==> config.mk <==
export PLATFORM = asap7
export DESIGN_NAME = alu_seq
export DESIGN_NICKNAME = d
export VERILOG_FILES = /design/src/rtl/alu_seq.sv
export SDC_FILE = /design/constraint.sdc
export NUM_CORES = 1
export LEC_CHECK = 0
export BUFFER_PORTS_ARGS = -buffer_cell BUFx2_ASAP7_75t_R
export CAP_MARGIN = 20
export CORE_ASPECT_RATIO = 1.2
export CORE_UTILIZATION = 55
export CORNER = BC
export CTS_CLUSTER_DIAMETER = 10
export CTS_CLUSTER_SIZE = 24
export DETAILED_ROUTE_END_ITERATION = 8
export PLACE_DENSITY = 0.78
export SETUP_SLACK_MARGIN = 2.0
export SLEW_MARGIN = 20
export SYNTH_ARGS = -nofsm -noshare
export SYNTH_HDL_FRONTEND = slang
export SYNTH_SLANG_ARGS = --single-unit
==> constraint.sdc <==
# times in ps, capacitances in fF
create_clock -name clk -period 610 [get_ports clk]
set_clock_uncertainty 20 [all_clocks]
set_input_delay 183 -clock clk [delete_from_list [all_inputs] [get_ports clk]]
set_output_delay 183 -clock clk [all_outputs]
set_load 0.5 [all_outputs]
==> src/rtl/alu_seq.sv <==
// Registered valid/ready ALU (ADD/SUB/AND/OR with Z/N/C/B flags) feeding a 2-entry in-order response FIFO.
// Optional accumulator operand selected by req_use_acc when ALU_SEQ_ACC_EN is defined.
module alu_seq #(
    parameter int WIDTH = 8,
    parameter int TAGW  = 4
) (
    input  logic             clk,
    input  logic             rst_n,
    input  logic             req_valid,
    output logic             req_ready,
    input  logic [WIDTH-1:0] req_a,
    input  logic [WIDTH-1:0] req_b,
    input  logic [1:0]       req_op,
    input  logic [TAGW-1:0]  req_tag,
`ifdef ALU_SEQ_ACC_EN
    input  logic             req_use_acc,
`endif
    output logic             rsp_valid,
    input  logic             rsp_ready,
    output logic [WIDTH-1:0] rsp_y,
    output logic             rsp_z,
    output logic             rsp_n,
    output logic             rsp_c,
    output logic             rsp_b,
    output logic [TAGW-1:0]  rsp_tag
);

    localparam int EW = WIDTH + 4 + TAGW;

    typedef enum logic [1:0] {
        OP_ADD = 2'b00,
        OP_SUB = 2'b01,
        OP_AND = 2'b10,
        OP_OR  = 2'b11
    } op_t;

    logic [EW-1:0]    mem [2];
    logic             wr_ptr;
    logic             rd_ptr;
    logic [1:0]       count;
    logic             push;
    logic             pop;

    logic [WIDTH-1:0] op_a;
    logic [WIDTH:0]   sum;
    logic [WIDTH-1:0] diff;
    logic [WIDTH-1:0] y;
    logic             c;
    logic             bo;
    logic             z;
    logic             n;

    // A transfer happens on a rising edge when valid && ready; ready never looks at the far side's valid/ready.
    assign req_ready = (count != 2'd2);
    assign rsp_valid = (count != 2'd0);
    assign push      = req_valid && req_ready;
    assign pop       = rsp_valid && rsp_ready;

`ifdef ALU_SEQ_ACC_EN
    logic [WIDTH-1:0] acc;
    assign op_a = req_use_acc ? acc : req_a;

    always_ff @(posedge clk or negedge rst_n) begin
        if (!rst_n) begin
            acc <= '0;
        end else if (push) begin
            acc <= y;
        end
    end
`else
    assign op_a = req_a;
`endif

    always_comb begin
        sum  = {1'b0, op_a} + {1'b0, req_b};
        diff = op_a - req_b;
        y    = '0;
        c    = 1'b0;
        bo   = 1'b0;
        case (op_t'(req_op))
            OP_ADD: begin
                y = sum[WIDTH-1:0];
                c = sum[WIDTH];
            end
            OP_SUB: begin
                y  = diff;
                bo = (op_a < req_b);
            end
            OP_AND: y = op_a & req_b;
            OP_OR:  y = op_a | req_b;
            default: y = '0;
        endcase
        z = (y == '0);
        n = y[WIDTH-1];
    end

    // Storage is cleared on reset so the response outputs read zero until the first push.
    always_ff @(posedge clk or negedge rst_n) begin
        if (!rst_n) begin
            mem[0] <= '0;
            mem[1] <= '0;
            wr_ptr <= 1'b0;
            rd_ptr <= 1'b0;
            count  <= 2'd0;
        end else begin
            if (push) begin
                mem[wr_ptr] <= {req_tag, z, n, c, bo, y};
                wr_ptr      <= ~wr_ptr;
            end
            if (pop) begin
                rd_ptr <= ~rd_ptr;
            end
            case ({push, pop})
                2'b10:   count <= count + 2'd1;
                2'b01:   count <= count - 2'd1;
                default: count <= count;
            endcase
        end
    end

    assign {rsp_tag, rsp_z, rsp_n, rsp_c, rsp_b, rsp_y} = mem[rd_ptr];

endmodule

==> impl_metrics.csv, run 1 <==
group,metric,value,unit
run_status,status,"complete, no violations",
pwr,comb_power_share,51.1,%
pwr,powerDensity,9930,nW/um^2
cells_and_area,drive_above_1_share,39.1,%
setup_path,rrSetupSlack,359,ps
clocking,clkSlewWorstSetupHoldPaths,26,ps
route,postRouteAntennaNets,0,
run,drv_cap,0,
floorplan,die_x,10.0,um
floorplan,ios,44,
synth,synth_cell_types,45,
route,drtPass1Iterations,4,
synth,yosys.area.top_type,"DFFASRHQNx1",
synth,synth_seq_cells,34,
clocking,clk_latency,39,ps
clocking,cts_tree,"done",
hold_path,hold_path_class,"flip-flop to flip-flop",
synth,avgSynthCellArea,0.126,um^2
sta,finalCriticalPeriod,432,ps
synth,syn_area,42.5,um^2
cells_and_area,layout_common_cells,"BUFx2, INVx1, AO21x1",
cells_and_area,fin_nets,426,
setup_path,critical_path_class,"flip-flop to output pin",
sta,period_share,70.8,%
clocking,htree_levels,2,
clocking,hold_buffers,0,
pwr,p_leak,25.2,nW
route,drtIter0Drc,60,
placement,port-buffer-count,43,
sta,fmax,2320,MHz
setup_path,crit_required,407,ps
cells_and_area,insertedDiodeCount,0,
pwr,p_sw_share,35.7,%
placement,dpl.hpwl,574,um
sta,worst_pin_slew,194,ps
synth,synth_top_area_share,30.4,%
synth,synth_area_leaders,"DFFASRHQNx1, AO21x1, OA21x2",
clocking,cts_buffers,5,
global_routing,grt_usage,8.05,%
pwr,p_int,304,uW
sta,fin_setup_tns,0,ps
sta,setup_viol,0,
global_routing,grt_pass1_vias,2943,
floorplan,initial_utilization,56.2,%
global_routing,grt_pass1_wl,1.26,mm
global_routing,overflow,0,
sta,holdWs,28.1,ps
route,vias_per_cell,6.52,
floorplan,core.rowCount,35,
pwr,ir_drop,2.02,mV
synth,syn_inst,337,
setup_path,cp-end-kind,"output pin",
clocking,clockRootBuffer,"BUFx2",
synth,yosysSeqAreaShare,30.4,%
setup_path,critPathArrivalTime,229,ps
pwr,p_sw,169,uW
setup_path,crit_fanout,31,
pwr,seqPwrFrac,36.3,%
route,drc,0,
route,totalWireLength,745,um
clocking,postCtsSetupRepairBufs,0,
floorplan,die_area,116,um^2
pwr,clockPowerShare,12.6,%
clocking,cts_resized,0,
floorplan,die_h,11.6,um
setup_path,startpoint_type,"flip-flop",
route,route.vias.total,3057,
sta,hold_violations,0,
placement,globalplace.congestion,0.533,
route,wl_per_cell,1.59,um
clocking,clk_path_buf_depth,2,
sta,rsz0062_at_grt,"false",
clocking,cts_sinks,34,
global_routing,grt_start_max_net_pins,35,
floorplan,core,75.5,um^2
sta,maxSlewHeadroom,39.4,%
sta,final_max_slew_viol_count,0,
synth,synth-warning-count,1,
cells_and_area,synthToLayoutAreaGrowth,12.4,%
cells_and_area,layout_commonest_cell,"BUFx2",
[per-layer routing]
metal	global-route usage, %	routed length (um)
M3	17.6	389
M5	2.33	22
M6	0	0
M2	17.2	277
M4	1.76	56
M7	0	0
[state kept, by name, indices dropped and copies added (netlist names)]
signal,cells
mem,30
count,2
rd_ptr,1
wr_ptr,1
[synthesized netlist by cell type]
master,number
NAND2x1,31
AO211x2,1
OR2x2,6
OR4x1,3
OAI21x1,3
BUFx6f,5
XNOR2x2,7
DFFASRHQNx1,34
AO22x1,2
AO221x2,1
INVx1,37
OR4x2,1
NOR2x1,23
OA211x2,8
AND5x1,1
AOI221x1,3
OA22x2,2
AO221x1,4
INVx4,1
OR3x1,10
OAI22x1,1
NOR3x1,4
AND3x1,7
AO222x2,1
AO31x2,2
FAx1,2
XNOR2x1,1
INVx2,1
AND4x1,2
AOI211x1,2
INVx5,1
OR2x4,1
AO21x2,2
BUFx4f,2
AOI21x1,2
TIEHIx1,1
AO21x1,37
BUFx3,2
AND2x2,21
BUFx10,1
BUFx2,12
OA21x2,31
MAJx2,15
AO33x2,1
INVx3,2
[per-stage QoR]
stage / std cells / utilization [%] / worst slack, ps / total power [mW] / area, um^2
final: 469 / 63.2 / 178 / 0.474 / 47.7
after global routing: 469 / 63.2 / 166 / 0.494 / 47.7
after CTS: 469 / 63.2 / 177 / 0.477 / 47.7
after detailed placement: 461 / 62.0 / 163 / 0.418 / 46.9
after global placement: 461 / 62.0 / 166 / 0.415 / 46.9
after floorplan: 370 / - / 189 / 0.366 / 43.9
[power by group through the flow]
stage	logic [mW]	clock network [mW]	registers [mW]
6_report	0.242	0.0598	0.172
5_1_grt	0.256	0.0631	0.175
2_1_floorplan	0.207	0	0.159
3_5_place_dp	0.243	0	0.175
4_1_cts	0.244	0.0605	0.172
3_3_place_gp	0.241	0	0.174
[final cells by class]
class / count / area, um^2
Clock buffer: 7 / 0.773
Tap cell: 70 / 2.04
Inverter: 42 / 2.01
Multi-Input combinational cell: 238 / 25.3
Fill cell: 428 / 27.8
Tie cell: 34 / 1.49
Sequential cell: 34 / 12.9
Timing Repair Buffer: 43 / 3.13
Clock inverter: 1 / 0.0875
[critical path: stages (launching register included)]
cell	delay, ps
DFFASRHQNx1	117
NAND2x1	32
OA21x2	20
BUFx2	14
[final timing paths]
path                               start  endpoint  cells after the start
worst max register to register  count[1]   mem[27]                      5
min in group asynchronous          rst_n    rd_ptr                      1
worst min-delay path              mem[8]    mem[8]                      2
worst min register to register    mem[8]    mem[8]                      2
max in group asynchronous          rst_n   mem[17]                      1
worst max-delay path              rd_ptr     rsp_n                      3
[cell families after synthesis]
logic type | Yosys count | synth area share [%]
fa+ha+maj | 17 | 5.60
xor+xnor | 8 | 3.06
compound gates | 103 | 27.2
buf+inv | 64 | 9.96
other cells | 1 | 0.103
flops | 34 | 30.4
simple gates | 110 | 23.7
Note: power is estimated with default switching activity, not from simulation.
==> run 2: changes to the inputs <==
--- a/config.mk
+++ b/config.mk
@@ -5,15 +5,16 @@
 export SDC_FILE = /design/constraint.sdc
 export NUM_CORES = 1
 export LEC_CHECK = 0
+export ABC_AREA = 1
 export BUFFER_PORTS_ARGS = -buffer_cell BUFx2_ASAP7_75t_R
 export CAP_MARGIN = 20
 export CORE_ASPECT_RATIO = 1.2
-export CORE_UTILIZATION = 55
+export CORE_UTILIZATION = 53
 export CORNER = BC
 export CTS_CLUSTER_DIAMETER = 10
 export CTS_CLUSTER_SIZE = 24
 export DETAILED_ROUTE_END_ITERATION = 8
-export PLACE_DENSITY = 0.78
+export PLACE_DENSITY = 0.79
 export SETUP_SLACK_MARGIN = 2.0
 export SLEW_MARGIN = 20
 export SYNTH_ARGS = -nofsm -noshare
==> constraint.sdc (replaced) <==
# times in ps, capacitances in fF
create_clock -name clk -period 370 [get_ports clk]
set_clock_uncertainty 20 [all_clocks]
set_input_delay 111 -clock clk [delete_from_list [all_inputs] [get_ports clk]]
set_output_delay 111 -clock clk [all_outputs]
set_load 0.5 [all_outputs]
==> run 2 against run 1 <==
Compared with the run above: worst setup slack got worse by 130 ps; highest routed layer unchanged; non-clock buffer count grew 3; clock-buffer cell count is 1 higher; register-to-register slack worse by 220 ps; die area up 0.90%; total power increased by 76%; critical path type unchanged; critical endpoint is now rsp_tag[2].
==> impl_metrics.csv, run 2 <==
group,metric,value,unit
pwr,p_sw,318,uW
clocking,cts_sinks,34,
cells_and_area,layout_common_cells,"NOR2x1, BUFx2, INVx1",
synth,synth_commonest_cells,"NOR2x1, INVx1, AO21x1",
hold_path,hold_path_depth,3,
sta,fin_setup_tns,0,ps
clocking,hold_buffers,0,
global_routing,grt_pass1_wl,1.19,mm
sta,finalCriticalPeriod,320,ps
cells_and_area,stdcell_area,47.9,um^2
setup_path,r2r_cells,6,
synth,synth_top_area_share,31.2,%
run_status,status,"complete, no violations",
route,drtIter0Drc,76,
synth,synth-warning-count,1,
synth,yosys.area.top_type,"DFFASRHQNx1",
pwr,p_sw_share,38.2,%
cells_and_area,final_util,63.4,%
run,drv_cap,0,
floorplan,ios,44,
route,drc,0,
synth,synth_area_leaders,"DFFASRHQNx1, NOR2x1, AOI21x1",
global_routing,grt_usage,7.59,%
route,route.vias.total,2752,
pwr,seqPwrFrac,34.5,%
clocking,cts_buffers,5,
cells_and_area,reg_top3,"mem (30), count (2)",
floorplan,die_x,10.1,um
setup_path,crit_required,239,ps
synth,avgSynthCellArea,0.123,um^2
synth,synth_flop_cell,"DFFASRHQNx1",
sta,final_max_slew_viol_count,0,
synth,yosysMostFrequentCell,"NOR2x1",
floorplan,die_area,118,um^2
clocking,clkSlewWorstSetupHoldPaths,23,ps
cells_and_area,top_register,"mem",
pwr,p_int,514,uW
synth,synth_seq_cells,34,
synth,synth_cell_types,31,
pwr,p_leak,24.6,nW
placement,globalplace.congestion,0.509,
pwr,powerDensity,17400,nW/um^2
placement,placed_area,47.1,um^2
route,totalWireLength,668,um
setup_path,cp-end-kind,"output pin",
hold_path,hold_path_class,"flip-flop to flip-flop",
pwr,clockPowerShare,11.6,%
route,postRouteAntennaNets,0,
placement,dpl.hpwl,560,um
synth,syn_area,41.4,um^2
sta,rsz0062_at_grt,"false",
sta,hold_violations,0,
cells_and_area,insertedDiodeCount,0,
setup_path,critical_path_class,"flip-flop to output pin",
sta,fmax,3120,MHz
pwr,comb_power_share,53.9,%
clocking,clk_latency,37,ps
synth,synthArstFlopShare,100,%
pwr,ir_drop,3.57,mV
setup_path,critPathArrivalTime,189,ps
floorplan,core,75.5,um^2
sta,setup_viol,0,
sta,period_share,86.6,%
setup_path,crit_fanout,15,
placement,port-buffer-count,43,
setup_path,startpoint_type,"flip-flop",
clocking,cts_tree,"done",
route,vias_per_cell,5.73,
clocking,clk_path_buf_depth,2,
cells_and_area,drive_above_1_share,28.8,%
synth,syn_inst,335,
clocking,clockRootBuffer,"BUFx2",
route,wl_per_cell,1.39,um
floorplan,die_h,11.7,um
clocking,htree_levels,2,
route,drtPass1Iterations,3,
pwr,p_total,832,uW
global_routing,grt_pass1_vias,2757,
clocking,postCtsSetupRepairBufs,0,
floorplan,core.rowCount,35,
sta,worst_pin_slew,111,ps
cells_and_area,largest_register_ff_count,30,
global_routing,grt_start_max_net_pins,35,
synth,yosysSeqAreaShare,31.2,%
cells_and_area,synthToLayoutAreaGrowth,15.8,%
floorplan,initial_utilization,54.8,%
cells_and_area,fin_nets,437,
sta,maxSlewHeadroom,65.4,%
clocking,cts_resized,0,
global_routing,overflow,0,
==> run 2: cell type report <==
class,count,area (um^2)
tie,34,1.49
timing repair buffer,46,3.40
multi-input combinational,243,25.2
clock buffer,8,0.846
fill,441,27.6
inverter,45,2.07
tap,70,2.04
sequential,34,12.9
==> run 2: cell families after synthesis <==
kind of cell             synth area share [%]
AO/OA/AOI/OAI                            25.4
XOR/XNOR                                 5.53
adder cells (fa/ha/maj)                  1.30
buffers and inverters                    7.86
flip-flops                               31.2
other                                   0.106
AND/OR/NAND/NOR                          28.7
==> run 2: final timing paths <==
kind / startpoint / endpoint / slack [ps]
min reg2reg: mem[27] / mem[27] / 28
min in group asynchronous: rst_n / mem[31] / 68
min: mem[27] / mem[27] / 28
max: rd_ptr / rsp_tag[2] / 50
max in group asynchronous: rst_n / mem[19] / 236
max reg2reg: count[1] / mem[18] / 137
==> run 2: metrics by stage <==
stage | hold slack [ps] | std cells | setup slack [ps]
3_3_place_gp | 27.6 | 472 | 33.0
6_report | 27.8 | 480 | 49.5
2_1_floorplan | 26.0 | 368 | 59.3
3_5_place_dp | 28.0 | 472 | 28.2
5_1_grt | 30.1 | 480 | 41.5
4_1_cts | 28.1 | 480 | 47.7
==> run 2: layer usage <==
layer	vias to the layer above	track usage, %	wire length, um
M2	1470	16.6	243
M7	-	0	0
M4	18	2.39	55
M5	0	1.64	14
M1	1168	-	-
M6	0	0	0
M3	96	16.2	354
==> run 2: power groups by stage <==
stage	logic, mW	clock network [mW]	registers [mW]
detailed placement	0.451	0	0.292
global route	0.473	0.101	0.292
global placement	0.448	0	0.290
floorplan	0.369	0	0.282
finish	0.449	0.0968	0.287
CTS	0.453	0.0977	0.288
==> run 2: worst max-delay path, stage by stage, from the launching register on <==
cell and delay [ps]:
DFFASRHQNx1 68, BUFx3 35, AND2x2 21, AOI21x1 8
BUFx2 15
==> run 3: changes to the inputs <==
--- a/config.mk
+++ b/config.mk
@@ -14,8 +14,9 @@
 export CTS_CLUSTER_DIAMETER = 10
 export CTS_CLUSTER_SIZE = 24
 export DETAILED_ROUTE_END_ITERATION = 8
-export PLACE_DENSITY = 0.79
+export PLACE_DENSITY_LB_ADDON = 0.25
 export SETUP_SLACK_MARGIN = 2.0
+export SKIP_LAST_GASP = 1
 export SLEW_MARGIN = 20
 export SYNTH_ARGS = -nofsm -noshare
 export SYNTH_HDL_FRONTEND = slang
==> run 3 against run 2 <==
Compared with the run above: first-iteration DRC count shrank 55%; register-to-register slack improved by 5 ps; worst hold slack improved by 0.38 ps; critical path depth did not move; via count up 4.1%; die area unchanged; combinational power increased by 2%; clock power down 23%.
==> impl_metrics.csv, run 3 (synthesized netlist as in run 2, its figures left out) <==
group,metric,value,unit
run_status,status,"complete, no violations",
clocking,clk_latency,38,ps
hold_path,hold_path_class,"flip-flop to flip-flop",
cells_and_area,layout_commonest_cell,"NOR2x1",
sta,finalCriticalPeriod,333,ps
cells_and_area,stdcell_area,47.7,um^2
cells_and_area,insertedDiodeCount,0,
setup_path,startpoint_type,"flip-flop",
cells_and_area,fin_nets,437,
global_routing,grt_pass1_wl,1.20,mm
cells_and_area,drive_above_1_share,28.8,%
route,wirelength_m2,244,um
sta,worst_pin_slew,110,ps
placement,dpl.hpwl,578,um
global_routing,grt_pass1_vias,2804,
clocking,cts_buffers,5,
floorplan,die_x,10.1,um
route,m3_length,375,um
cells_and_area,reg_top3,"mem (30), count (2)",
cells_and_area,layout_common_cells,"NOR2x1, BUFx2, INVx1",
clocking,clkSlewWorstSetupHoldPaths,27,ps
cells_and_area,final_util,63.1,%
setup_path,crit_fanout,22,
global_routing,grt_start_max_net_pins,35,
floorplan,core,75.5,um^2
pwr,seqPwrFrac,34.7,%
setup_path,critPathArrivalTime,202,ps
clocking,clk_path_buf_depth,2,
setup_path,critical_path_class,"flip-flop to output pin",
placement,port-buffer-count,43,
sta,rsz0062_at_grt,"false",
cells_and_area,fill_cells,470,
route,route.vias.total,2865,
sta,hold_violations,0,
sta,period_share,90.0,%
clocking,cts_resized,0,
run,drv_cap,0,
floorplan,ios,44,
pwr,comb_power_share,56.2,%
route,wl_per_cell,1.45,um
sta,final_max_slew_viol_count,0,
cells_and_area,largest_register_ff_count,30,
cells_and_area,top_register,"mem",
clocking,hold_buffers,0,
sta,fin_setup_tns,0,ps
placement,globalplace.congestion,0.516,
pwr,p_int,485,uW
route,totalWireLength,697,um
route,drtIter0Drc,34,
floorplan,core.rowCount,35,
route,drtPass1Iterations,3,
pwr,p_total,811,uW
global_routing,grt_usage,7.82,%
pwr,p_sw,326,uW
clocking,cts_tree,"done",
floorplan,die_area,118,um^2
pwr,clockPowerShare,9.2,%
placement,placed_area,47.1,um^2
route,drc,0,
pwr,p_sw_share,40.2,%
pwr,powerDensity,17000,nW/um^2
cells_and_area,synthToLayoutAreaGrowth,15.3,%
setup_path,cp-end-kind,"output pin",
clocking,cts_sinks,34,
pwr,p_leak,24.4,nW
sta,fmax,3000,MHz
clocking,htree_levels,2,
global_routing,overflow,0,
setup_path,crit_required,239,ps
clocking,postCtsSetupRepairBufs,0,
floorplan,die_h,11.7,um
sta,setup_viol,0,
sta,fin_ws,37.0,ps
floorplan,initial_utilization,54.8,%
route,postRouteAntennaNets,0,
clocking,clockRootBuffer,"BUFx2",
sta,maxSlewHeadroom,65.7,%
placement,place_ws,29.0,ps
route,wl_m4,49,um
route,vias_per_cell,5.97,
pwr,ir_drop,3.47,mV
run 3: cell count changes in the layout (fill, tap and decap cells not counted), sizes merged:
cell,previous run,this run
INV,45,48
BUF,54,51
run 3: power by group through the flow:
stage | Sequential [mW] | Combinational [mW] | Clock (mW)
detailed placement | 0.286 | 0.459 | 0
global route | 0.286 | 0.481 | 0.0800
global placement | 0.284 | 0.456 | 0
floorplan | 0.282 | 0.369 | 0
finish | 0.281 | 0.456 | 0.0744
CTS | 0.282 | 0.461 | 0.0754
run 3: worst paths after layout:
path / start / endpoint / cells after the start / slack (ps)
worst min-delay path: mem[24] / mem[24] / 2 / 28
worst max register to register: count[1] / mem[4] / 6 / 142
worst min register to register: mem[24] / mem[24] / 2 / 28
min in group asynchronous: rst_n / mem[13] / 1 / 63
worst max-delay path: rd_ptr / rsp_y[6] / 4 / 37
max in group asynchronous: rst_n / mem[3] / 1 / 239
run 3: layer usage:
| metal | GRT usage, % | up-vias | part of all wire [%] |
|---|---|---|---|
| M3 | 17.3 | 120 | 54 |
| M6 | 0 | 0 | 0 |
| M4 | 1.87 | 24 | 7.0 |
| M1 | - | 1164 | - |
| M7 | 0 | - | 0 |
| M2 | 15.9 | 1557 | 35 |
| M5 | 2.74 | 0 | 4.0 |
run 3: worst max-delay path: stages, from the launching register on:
cell	delay, ps
DFFASRHQNx1	49
BUFx3	31
INVx1	44
AOI21x1	16
BUFx2	17
run 3: metrics by stage:
| stage | hold slack (ps) | cells |
|---|---|---|
| finish | 28.2 | 480 |
| global route | 29.8 | 480 |
| CTS | 28.2 | 480 |
| detailed placement | 27.8 | 472 |
| global placement | 27.5 | 472 |
| floorplan | 26.0 | 368 |
run 3: layout make-up:
type | count | area, um^2 | area share [%]
Clock buffer | 5 | 0.365 | 0.765
Clock inverter | 3 | 0.248 | 0.520
Inverter | 45 | 2.07 | 4.34
Multi-Input combinational cell | 243 | 25.2 | 52.8
Sequential cell | 34 | 12.9 | 27.0
Tap cell | 70 | 2.04 | 4.28
Tie cell | 34 | 1.49 | 3.12
Timing Repair Buffer | 46 | 3.40 | 7.13
